==> config.mk <==
export PLATFORM = asap7
export DESIGN_NAME = decoder8_pulse
export DESIGN_NICKNAME = d
export VERILOG_FILES = /design/src/rtl/decoder8_pulse.sv
export SDC_FILE = /design/constraint.sdc
export NUM_CORES = 1
export LEC_CHECK = 0
export BUFFER_PORTS_ARGS = -buffer_cell BUFx2_ASAP7_75t_R
export CAP_MARGIN = 20
export CORE_ASPECT_RATIO = 1.25
export CORE_MARGIN = 2.5
export CORE_UTILIZATION = 30
export CORNER = BC
export DETAILED_ROUTE_END_ITERATION = 8
export GPL_TIMING_DRIVEN = 1
export PLACE_DENSITY = 0.53
export SETUP_SLACK_MARGIN = 10.0
export SKIP_LAST_GASP = 1
export SYNTH_ARGS = -nofsm -noshare
export SYNTH_HDL_FRONTEND = slang
export SYNTH_SLANG_ARGS = --single-unit
==> constraint.sdc <==
# times in ps, capacitances in fF
create_clock -name clk -period 160 [get_ports clk]
set_clock_uncertainty 10 [all_clocks]
set_input_delay 48 -clock clk [delete_from_list [all_inputs] [get_ports clk]]
set_output_delay 48 -clock clk [all_outputs]
set_load 1 [all_outputs]
==> src/rtl/decoder8_pulse.sv <==
// Registered 3-to-8 one-hot decoder with a one-entry input buffer and timed
// output pulses: PULSE_LEN cycles of strobe, then GAP_LEN forced-idle cycles.
module decoder8_pulse #(
   parameter int PULSE_LEN = 4,
   parameter int GAP_LEN   = 1,
   parameter int CNT_W     = 8
) (
   input  logic       clk,
   input  logic       rst,
   input  logic       in_valid,
   output logic       in_ready,
   input  logic [2:0] in_code,
   input  logic       in_en,
   output logic [7:0] y,
   output logic       y_valid,
   output logic       y_last,
   output logic       busy
);

   typedef enum logic [1:0] {
      ST_IDLE  = 2'd0,
      ST_DRIVE = 2'd1,
      ST_GAP   = 2'd2
   } state_t;

   localparam logic [CNT_W-1:0] PULSE_RELOAD = CNT_W'(PULSE_LEN - 1);
   localparam logic [CNT_W-1:0] GAP_RELOAD   = (GAP_LEN > 0) ? CNT_W'(GAP_LEN - 1) : '0;

   state_t           state_reg, state_next;
   logic [CNT_W-1:0] cnt_reg, cnt_next;
   logic             hold_full_reg, hold_full_next;
   logic [2:0]       hold_code_reg, hold_code_next;
   logic             hold_en_reg, hold_en_next;
   logic [7:0]       y_reg, y_next;
   logic             y_valid_reg, y_valid_next;

   logic       accept;
   logic       load;
   logic       cnt_zero;
   logic [7:0] dec;

   // Buffered code decoded one bit per lane; a null pulse leaves every lane low.
   generate
      for (genvar gi = 0; gi < 8; gi++) begin : g_dec
         assign dec[gi] = hold_en_reg && (hold_code_reg == 3'(gi));
      end
   endgenerate

   assign cnt_zero = (cnt_reg == '0);
   assign accept   = in_valid && !hold_full_reg;
   // Accept needs an empty buffer and load a full one, so they never coincide.
   assign load     = hold_full_reg &&
                     ((state_reg == ST_IDLE) ||
                      (state_reg == ST_DRIVE && cnt_zero && GAP_LEN == 0) ||
                      (state_reg == ST_GAP && cnt_zero));

   // State register
   always_ff @(posedge clk or posedge rst) begin
      if (rst) begin
         state_reg     <= ST_IDLE;
         cnt_reg       <= '0;
         hold_full_reg <= 1'b0;
         hold_code_reg <= 3'd0;
         hold_en_reg   <= 1'b0;
         y_reg         <= 8'h00;
         y_valid_reg   <= 1'b0;
      end else begin
         state_reg     <= state_next;
         cnt_reg       <= cnt_next;
         hold_full_reg <= hold_full_next;
         hold_code_reg <= hold_code_next;
         hold_en_reg   <= hold_en_next;
         y_reg         <= y_next;
         y_valid_reg   <= y_valid_next;
      end
   end

   // Next-state and duration counter
   always_comb begin
      state_next = state_reg;
      cnt_next   = cnt_reg;
      if (load) begin
         state_next = ST_DRIVE;
         cnt_next   = PULSE_RELOAD;
      end else begin
         case (state_reg)
            ST_DRIVE: begin
               if (!cnt_zero) begin
                  cnt_next = cnt_reg - 1'b1;
               end else if (GAP_LEN > 0) begin
                  state_next = ST_GAP;
                  cnt_next   = GAP_RELOAD;
               end else begin
                  state_next = ST_IDLE;
                  cnt_next   = '0;
               end
            end
            ST_GAP: begin
               if (!cnt_zero) begin
                  cnt_next = cnt_reg - 1'b1;
               end else begin
                  state_next = ST_IDLE;
               end
            end
            default: begin
               state_next = ST_IDLE;
               cnt_next   = '0;
            end
         endcase
      end
   end

   // Holding buffer and registered strobe outputs
   always_comb begin
      hold_full_next = hold_full_reg;
      hold_code_next = hold_code_reg;
      hold_en_next   = hold_en_reg;
      y_next         = 8'h00;
      y_valid_next   = 1'b0;

      if (accept) begin
         hold_full_next = 1'b1;
         hold_code_next = in_code;
         hold_en_next   = in_en;
      end else if (load) begin
         hold_full_next = 1'b0;
      end

      if (load) begin
         y_next       = dec;
         y_valid_next = 1'b1;
      end else if (state_reg == ST_DRIVE && !cnt_zero) begin
         y_next       = y_reg;
         y_valid_next = y_valid_reg;
      end
   end

   assign in_ready = !hold_full_reg;
   assign y        = y_reg;
   assign y_valid  = y_valid_reg;
   assign y_last   = (state_reg == ST_DRIVE) && cnt_zero;
   assign busy     = (state_reg != ST_IDLE) || hold_full_reg;

endmodule

## Word-level counts from Yosys, hierarchy flattened

Cells that the tools add are included.

- Flip-flop bits (word level): 24
- Output and inout bits: 12

- Equality and inequality tests: 13
- Add/subtract/negate cells: 1
- Multiplexer cells: 14
- Reduce and logical (&&, ||, !) cells: 23

Operator list:

| operator | number |
|---|---|
| $mux 8 | 5 |
| $pmux 8 s2 | 1 |
| $logic_and 1x1->1 | 13 |
| $eq 3x3->1 const B | 4 |
| $ne 3x3->1 const B | 3 |
| $logic_not 8->1 | 1 |
| $sub 8x1->8 const B | 1 |
| $eq 3x2->1 const B | 2 |
| $mux 2 | 3 |
| $mux 1 | 4 |
| $pmux 2 s2 | 1 |
| $reduce_bool 2->1 | 2 |
| $eq 3x1->1 const B | 1 |
| $logic_not 3->1 | 1 |
| $eq 2x1->1 const B | 1 |
| $eq 2x2->1 const B | 1 |
| $logic_not 1->1 | 2 |
| $logic_not 2->1 | 1 |
| $logic_or 1x1->1 | 2 |
| $ne 2x2->1 const B | 1 |
| $reduce_and 2->1 | 1 |

## Longest topological paths before layout

Gate-level depths: netlist (run 1).

- Depth after elaboration: 6
- Mapped depth: 6
- Gate-level depth less buffers: 3

## Worst setup path after synthesis (run 1)

Ideal clock, no wire load.

- Path kind: register to output
- Start: register cnt_reg[1]
- End: output y_last
- Slack: -22.3 ps
- Data arrival time: 124.3 ps
- Data required time: 102.0 ps
- Cell stages (with the launch flop): 4
- Path through: DFFASRHQNx1 > AND4x1 > BUFx6f > AND4x2

- Longest elaborated chain between the ends: 2

RTL lines:

| item | RTL line | text |
|---|---|---|
| start: declaration | 30 | `logic [CNT_W-1:0] cnt_reg, cnt_next;` |
| start signal: assignment | 69 | `cnt_reg <= cnt_next;` |
| $logic_not 8->1 | 49 | `assign cnt_zero = (cnt_reg == '0);` |
| $logic_and 1x1->1 | 141 | `assign y_last = (state_reg == ST_DRIVE) && cnt_zero;` |
| end: declaration | 16 | `output logic y_last,` |

No other way between the ends.

## Worst setup path after layout (run 1)

Ends and elaborated chain as after synthesis.

==> results of run 1 <==
## synth_stat cells, drive strengths merged
master	count	area, um2
AND4	7	0.744
AND2	4	0.350
AOI22	1	0.146
TIEHI	1	0.0437
AND3	3	0.262
OR2	1	0.0875
NOR3	1	0.160
INV	19	0.831
DFFASRHQN	24	9.10
AOI211	4	0.700
NOR2	4	0.350
NAND2	5	0.437
BUF	5	0.598
AO32	9	1.05
AOI21	3	0.350
OA21	8	0.816
AO211	2	0.467
XOR2	1	0.160
XNOR2	3	0.481
AO21	2	0.175
AND5	1	0.117
## layout make-up
type / count / area share [%]
repair buffers: 51 / 19.1
flip-flops and latches: 24 / 36.6
multi-input cells: 59 / 28.5
tie cells: 24 / 4.22
clock inverters: 1 / 0.293
clock buffers: 3 / 0.880
inverters: 19 / 3.34
well taps: 60 / 7.04
## worst paths after layout
check,from,endpoint,slack [ps],cells after the start
worst min register to register,y[2],y[2],37,2
min in group asynchronous,rst,y_valid,18,3
worst max register to register,cnt_reg[2],y_valid,-21,6
worst min-delay path,in_code[1],hold_code_reg[1],12,2
max in group asynchronous,rst,cnt_reg[4],107,3
worst max-delay path,cnt_reg[1],y_last,-51,3
## metrics by stage
step                      TNS [ps]  util [%]  worst slack [ps]  power [uW]  instance area [um2]
after floorplan               -248         -             -22.3         941                 18.4
after global placement       -73.2      41.5             -7.58        1110                 22.7
after detailed placement     -98.4      41.5             -8.33        1120                 22.7
after CTS                     -339      43.9             -53.2        1310                 24.0
after global routing          -569      45.5             -56.3        1430                 24.9
final                         -421      45.5             -50.9        1370                 24.9
## critical path, delay by kind of cell, from the launching register on
| kind | cells | cell delay (ps) |
|---|---|---|
| simple gates | 2 | 54 |
| flops | 1 | 48 |
| buf+inv | 1 | 14 |
## layer usage
layer / wire [um] / vias up / GRT usage (%)
M1: - / 495 / -
M2: 130 / 660 / 5.09
M6: 0 / 0 / 0
M5: 9 / 0 / 0.868
M7: 0 / - / 0
M4: 31 / 13 / 1.50
M3: 187 / 41 / 5.72
## repair_timing
action                     4_1_cts  5_1_grt
setup buffers                    7        7
cloned                           0        1
resized for setup               14        7
setup endpoints to repair       31       36
pin swaps                        5        5
## report_power, final
part	internal, uW	switching, uW
Combinational	511	388
Sequential	312	61.0
Clock	29.4	71.6
## logic make-up after synthesis
logic type	after synthesis	synth area share (%)
buffers and inverters	24	8.20
XOR/XNOR	4	3.68
AND/OR/NAND/NOR	26	14.4
other	1	0.251
flip-flops	24	52.2
AO/OA/AOI/OAI	29	21.3
==> flow_summary_export.csv, run 1 <==
group,metric,value,unit
layout,layout_commonest_cell,"BUFx3",
routing,dr.pass1.iters,2,
grt,grt_max_degree,25,
floorplan,fp.dieH,13.5,um
timing,tightest_slew,53.3,ps
routing,wire_per_inst,1.49,um
layout,fillers,300,
clock_network,clockBufferDepth,2,
pwr,irDropWorstVdd,9.70,mV
timing,period_share,132,%
setup_path,path_cells,"AND4x1, AND4x2, BUFx3",
layout,syn2layout_area_growth,42.7,%
clock_network,cts_root_buf,"BUFx2",
routing,wirelength,358,um
placement,portBuffers,18,
setup_path,critPathMaxFanout,2,
grt,first_global_vias,1166,
placement,routabilityCongestion,0.495,
run,drv_cap,0,
synth,synth_area,17.4,um2
layout,layout_common_cells,"BUFx3, DFFASRHQNx1, TIEHIx1",
clock_network,cts_tree,"built",
status,status,"complete, but fails checks",
floorplan,die_area,160,um2
timing,rsz0062_at_grt,"true",
layout,fin_nets,189,
routing,num_vias,1209,
timing,fmax,4740,MHz
placement,place_hpwl,269,um
setup_path,required,102,ps
min_path,hp-class,"input port to flop",
timing,fin_crit,211,ps
timing,finalWorstSetupSlack,-50.9,ps
clock_network,clk_pin_slew,32,ps
clock_network,cts_max_level,1,
setup_path,cp_slowest_cell,"DFFASRHQNx1",
clock_network,clock_latency,37,ps
synth,ys_ff_latch,24,
synth,yosysUniqueCellTypes,24,
grt,grt_pass1_wl,555,um
clock_network,clock-sinks,24,
setup_path,critical_path_arrival,153,ps
pwr,p_leak,0.0123,uW
timing,relSlewSlack,83.4,%
grt,grt_util_all_layers,2.71,%
routing,post_drt_via_cell_ratio,5.02,
floorplan,start_util,31.9,%
routing,drt_iter0_drc,43,
setup_path,critPathLaunchType,"flop",
synth,seq_area_frac_synth,52.2,%
floorplan,rows,30,
grt,grt-ovfl-total,0,
floorplan,core_area,54.7,um2
layout,regArea,9.10,um2
layout,antenna_cells,0,
synth,synth_area_per_cell,0.161,um2
status,violations,"setup timing",
setup_path,end_kind,"primary output",
synth,synth_cells,108,
pwr,p_per_area,55200,nW/um2
timing,setup-violations-final,30,
timing,hold_slack,11.9,ps
clock_network,cts_buffers,3,
timing,slew_viol_final,0,
routing,ant_nets,0,
layout,multi_input_area,7.09,um2
routing,drc,0,
clock_network,holdBufCountCts,0,
floorplan,die_x,11.8,um
setup_path,max_stage_delay,48,ps
layout,layout-drive-gt1-share,43.1,%
placement,place_inst,223,
floorplan,io_pins,19,
timing,finalHoldViolations,0,
layout,layout.cells.non_filler,241,
synth,ys_warn_count,1,
setup_path,path_class,"flop to primary output",
(Power assumes the default switching activity.)
==> inputs of run 2 (changes only) <==
Settings changed: PLACE_DENSITY 0.53 to 0.51.
Clock period 160 ps to 200 ps, I/O delays scaled along.
==> run 2 against run 1 <==
Effect of this change:
- global-route usage about the same
- register-to-register slack improved by 43 ps
- clock power down 19%
- the run still ends with setup timing unresolved
- flip-flop and latch count unchanged
- power is 31% lower
- largest power group unchanged
==> flow_summary_export.csv, run 2 (synthesis gave the netlist of run 1 again) <==
group,metric,value,unit
pwr,clkPwrFrac,8.6,%
clock_network,clock-sinks,24,
routing,routed.top_layer,"M5",
setup_path,cp_slowest_cell,"DFFASRHQNx1",
timing,finalWorstSetupSlack,-27.6,ps
clock_network,holdBufCountCts,0,
routing,num_vias,1170,
pwr,p_sw_share,40.3,%
clock_network,cts_root_buf,"BUFx2",
placement,place_hpwl,253,um
floorplan,die_area,160,um2
floorplan,rows,30,
clock_network,cts_tree,"built",
grt,grt-ovfl-total,0,
floorplan,core_area,54.7,um2
setup_path,path_class,"flop to primary output",
grt,grt_pass1_wl,561,um
clock_network,clockBufferDepth,2,
setup_path,critPathLaunchType,"flop",
floorplan,io_pins,19,
timing,tightest_slew,51.5,ps
layout,layout_common_cells,"DFFASRHQNx1, TIEHIx1, INVx1",
routing,dr.pass1.iters,4,
routing,ant_nets,0,
grt,grt_max_degree,25,
layout,layout-drive-gt1-share,36.2,%
layout,syn2layout_area_growth,30.1,%
pwr,fin_total_pwr,950,uW
status,violations,"setup timing",
pwr,p_int,567,uW
layout,fillers,306,
pwr,irDropWorstVdd,6.60,mV
floorplan,fp.dieH,13.5,um
placement,portBuffers,18,
floorplan,start_util,31.9,%
pwr,switchingPower,383,uW
pwr,p_per_area,41900,nW/um2
grt,grt_util_all_layers,2.73,%
placement,routabilityCongestion,0.478,
floorplan,die_x,11.8,um
clock_network,clock_latency,37,ps
pwr,p_seq_share,30.9,%
routing,post_drt_via_cell_ratio,5.25,
timing,rsz0062_at_grt,"true",
routing,wl_m4,32,um
pwr,combPwrFrac,60.5,%
pwr,p_leak,0.00993,uW
clock_network,cts_max_level,1,
layout,fin_nets,171,
min_path,hp-class,"input port to async pin",
setup_path,required,130,ps
timing,relSlewSlack,83.9,%
setup_path,max_stage_delay,52,ps
timing,fmax,4390,MHz
routing,wirelength,331,um
routing,drc,0,
setup_path,path_cells,"AND4x1, AND4x2, BUFx3",
layout,antenna_cells,0,
setup_path,end_kind,"primary output",
run,drv_cap,0,
routing,drt_iter0_drc,10,
placement,place_inst,211,
clock_network,clk_pin_slew,31,ps
routing,wl_m2,127,um
layout,layout.cells.non_filler,223,
grt,first_global_vias,1168,
routing,wl_m3,158,um
status,status,"complete, but fails checks",
timing,slew_viol_final,0,
setup_path,critPathMaxFanout,3,
setup_path,critical_path_arrival,158,ps
timing,period_share,114,%
timing,fin_crit,228,ps
routing,wire_per_inst,1.48,um
clock_network,cts_buffers,3,
timing,setup-violations-final,2,
timing,finalHoldViolations,0,
==> run 2: changes by cell type in the layout (fill, tap and decap cells not counted), sizes merged <==
cell | before | now
BUF | 54 | 36
==> run 2: metrics by stage <==
stage / util, % / hold slack [ps] / instance area (um2) / worst slack [ps] / TNS [ps]
after global routing: 41.5 / 20.3 / 22.7 / -33.7 / -46.5
after global placement: 39.4 / 29.1 / 21.6 / 11.5 / 0
after floorplan: - / 26.9 / 18.4 / 5.68 / 0
final: 41.5 / 21.6 / 22.7 / -27.6 / -33.9
after detailed placement: 39.4 / 29.0 / 21.6 / 9.36 / 0
after CTS: 41.0 / 21.6 / 22.4 / -29.5 / -38.2
==> run 2: per-layer routing <==
layer	vias up	track usage, %
M5	0	1.28
M2	651	5.58
M7	-	0
M6	0	0
M3	49	5.33
M4	11	1.14
M1	459	-
==> run 2: final cells by class <==
cell class / instances / area, um2 / share of cell area (%)
Clock buffer: 3 / 0.219 / 0.965
Clock inverter: 1 / 0.0729 / 0.322
Inverter: 19 / 0.831 / 3.67
Multi-Input combinational cell: 59 / 6.87 / 30.3
Sequential cell: 24 / 9.10 / 40.1
Tap cell: 60 / 1.75 / 7.72
Tie cell: 24 / 1.05 / 4.63
Timing Repair Buffer: 33 / 2.78 / 12.3
==> run 2: power groups by stage <==
stage               combinational [uW]  clock [uW]  sequential [uW]
finish                             575        81.6              293
CTS                                557        84.3              295
global placement                   507           0              310
global route                       608        89.7              299
floorplan                          442           0              310
detailed placement                 511           0              311
==> run 2: critical path: cells and delay by family (launching register included) <==
family                 cells  cell delay, ps
buffers and inverters      1              14
DFF                        1              52
and+or+nand+nor            2              55
==> run 2: final timing paths <==
kind	from	to	slack, ps	cells after the start
max in group asynchronous	rst	y[0]	141	3
hold / removal	rst	cnt_reg[5]	22	3
setup reg to reg	cnt_reg[6]	y[6]	23	4
setup / recovery	cnt_reg[6]	y_last	-28	3
min in group clk	in_valid	hold_full_reg	23	3
hold reg to reg	cnt_reg[7]	cnt_reg[7]	28	1
==> run 2: repair_timing <==
| action | 4_1_cts | 5_1_grt |
|---|---|---|
| setup buffers | 6 | 2 |
| endpoints found under the setup margin | 14 | 12 |
| resized for setup | 3 | 1 |
| pin swaps | 1 | 1 |
==> inputs of run 3 (changes only) <==
Settings changed: ABC_AREA from default to 1.
==> run 3 against run 2 <==
Effect of this change:
- the flow still finishes with violations (setup timing)
- core utilization is 0.39 points higher
- critical path depth is 2 higher
- wire length is 3.3% higher
- critical endpoint unchanged
==> flow_summary_export.csv, run 3 <==
group,metric,value,unit
status,status,"complete, but fails checks",
status,violations,"setup timing",
clock_network,clock-sinks,24,
synth,ys_top_cells_by_area,"DFFASRHQNx1, OAI21x1, NAND2x1",
setup_path,critPathBufInv,3,
clock_network,cts_max_level,1,
grt,grt_pass1_wl,587,um
routing,num_vias,1213,
routing,ant_nets,0,
synth,ys_warn_count,1,
layout,antenna_cells,0,
routing,wl_m4,28,um
setup_path,required,130,ps
setup_path,rrSetupSlack,17,ps
layout,layout-drive-gt1-share,32.4,%
synth,seq_area_frac_synth,48.6,%
routing,wl_m3,167,um
setup_path,critPathMaxFanout,2,
floorplan,die_x,12.1,um
timing,relSlewSlack,77.4,%
synth,synth_area_per_cell,0.151,um2
layout,layout_common_cells,"DFFASRHQNx1, TIEHIx1, INVx1, BUFx3, BUFx2",
clock_network,cts_buffers,3,
setup_path,crit_start,"state_reg[0]",
grt,grt_max_degree,15,
routing,wl_m2,134,um
timing,fmax,4520,MHz
routing,post_drt_via_cell_ratio,4.91,
floorplan,start_util,31.9,%
clock_network,clockBufferDepth,2,
timing,finalWorstSetupSlack,-21.4,ps
placement,portBuffers,18,
synth,ys.flop_type,"DFFASRHQNx1",
clock_network,clk_pin_slew,31,ps
clock_network,cts_tree,"built",
synth,synth_cells,124,
pwr,p_leak,0.0116,uW
synth,async_flop_share,100,%
timing,slew_viol_final,0,
layout,fillers,318,
synth,synth_top_area_share,48.6,%
setup_path,end_kind,"primary output",
setup_path,path_class,"flop to primary output",
synth,yosys.area.top_type,"DFFASRHQNx1",
min_path,hp-class,"input port to flop",
grt,grt-ovfl-total,0,
clock_network,cts_root_buf,"BUFx2",
timing,tns,-29.8,ps
grt,grt_util_all_layers,2.67,%
setup_path,endpoint,"y_last",
routing,wirelength,342,um
timing,finalHoldViolations,0,
setup_path,worstReg2RegStart,"cnt_reg[0]",
synth,synth_area,18.7,um2
run,drv_cap,0,
floorplan,io_pins,19,
synth,ys_ff_latch,24,
setup_path,cp_top_family,"flip-flops",
routing,dr.pass1.iters,2,
clock_network,clock_latency,36,ps
pwr,fin_total_pwr,981,uW
setup_path,path_cells,"INVx1, NAND2x1, INVx1, AND5x1, BUFx3",
synth,synthMostInstantiatedCell,"DFFASRHQNx1",
setup_path,worst-path-stages,5,
placement,place_hpwl,276,um
setup_path,critical_path_arrival,151,ps
layout,fin_nets,193,
layout,syn2layout_area_growth,31.4,%
floorplan,fp.dieH,13.8,um
routing,wire_per_inst,1.38,um
timing,period_share,111,%
setup_path,worstReg2RegEnd,"cnt_reg[1]",
setup_path,max_stage_delay,43,ps
routing,routed.top_layer,"M5",
routing,drc,0,
placement,routabilityCongestion,0.515,
timing,rsz0062_at_grt,"true",
timing,fin_crit,221,ps
routing,drt_iter0_drc,24,
pwr,p_per_area,39900,nW/um2
timing,setup-violations-final,2,
clock_network,holdBufCountCts,0,
floorplan,core_area,58.8,um2
grt,first_global_vias,1209,
floorplan,die_area,167,um2
setup_path,cpMostUsedCell,"INVx1",
setup_path,cp_slowest_cell,"DFFASRHQNx1",
floorplan,rows,31,
timing,tightest_slew,72.2,ps
setup_path,r2r_cells,7,
setup_path,critPathLaunchType,"flop",
pwr,irDropWorstVdd,8.34,mV
synth,yosysUniqueCellTypes,25,
synth,synthTopCellsByCount,"DFFASRHQNx1, INVx1, NAND2x1, OAI21x1, OR4x1",
run 3: how the worst min path moves through the flow:
stage | startpoint | to | slack, ps | cells after the start
floorplan | y_valid | y_valid | 27 | 1
global placement | y_valid | y_valid | 30 | 1
detailed placement | y_valid | y_valid | 30 | 1
CTS | in_en | hold_en_reg | 22 | 2
global route | in_en | hold_en_reg | 21 | 2
finish | in_en | hold_en_reg | 22 | 2
run 3: power by group:
group / internal [uW] / switching [uW] / leakage [uW] / total [uW]
Combinational: 274 / 324 / 0.00878 / 598
Sequential: 228 / 57.5 / 0.00256 / 285
Clock: 43.1 / 55.3 / 0.000283 / 98.4
Total: 545 / 436 / 0.0116 / 981
run 3: cell families after synthesis:
kind of cell	synth area share [%]
other	0.234
AO/OA/AOI/OAI	14.8
AND/OR/NAND/NOR	24.4
flip-flops	48.6
XOR/XNOR	4.28
buffers and inverters	7.71
run 3: repair_timing:
action | 4_1_cts | 5_1_grt
pin swaps | 3 | 1
setup buffers | 8 | 3
setup endpoints to repair | 3 | 2
resized for setup | 3 | 1
cloned | 0 | 0
run 3: per-stage QoR:
stage / cell area, um2 / cells / worst slack (ps) / hold WS [ps] / util [%]
after floorplan: 19.7 / 147 / 19.9 / 26.9 / -
after global placement: 23.3 / 233 / 18.2 / 29.6 / 39.6
after detailed placement: 23.3 / 233 / 17.8 / 30.4 / 39.6
after CTS: 24.4 / 245 / -24.0 / 21.8 / 41.5
after global routing: 24.6 / 247 / -28.1 / 20.9 / 41.9
final: 24.6 / 247 / -21.4 / 22.2 / 41.9
run 3: routing by layer:
layer	track usage (%)	up-vias
M7	0	-
M6	0	0
M5	0.793	0
M4	1.44	15
M3	5.43	37
M2	5.31	667
M1	-	494
run 3: cell type report:
class / instances / area [um2] / area share (%)
Clock buffer: 4 / 0.394 / 1.60
Inverter: 23 / 1.05 / 4.27
Multi-Input combinational cell: 73 / 8.14 / 33.1
Sequential cell: 24 / 9.10 / 37.0
Tap cell: 62 / 1.81 / 7.35
Tie cell: 24 / 1.05 / 4.27
Timing Repair Buffer: 37 / 3.06 / 12.4
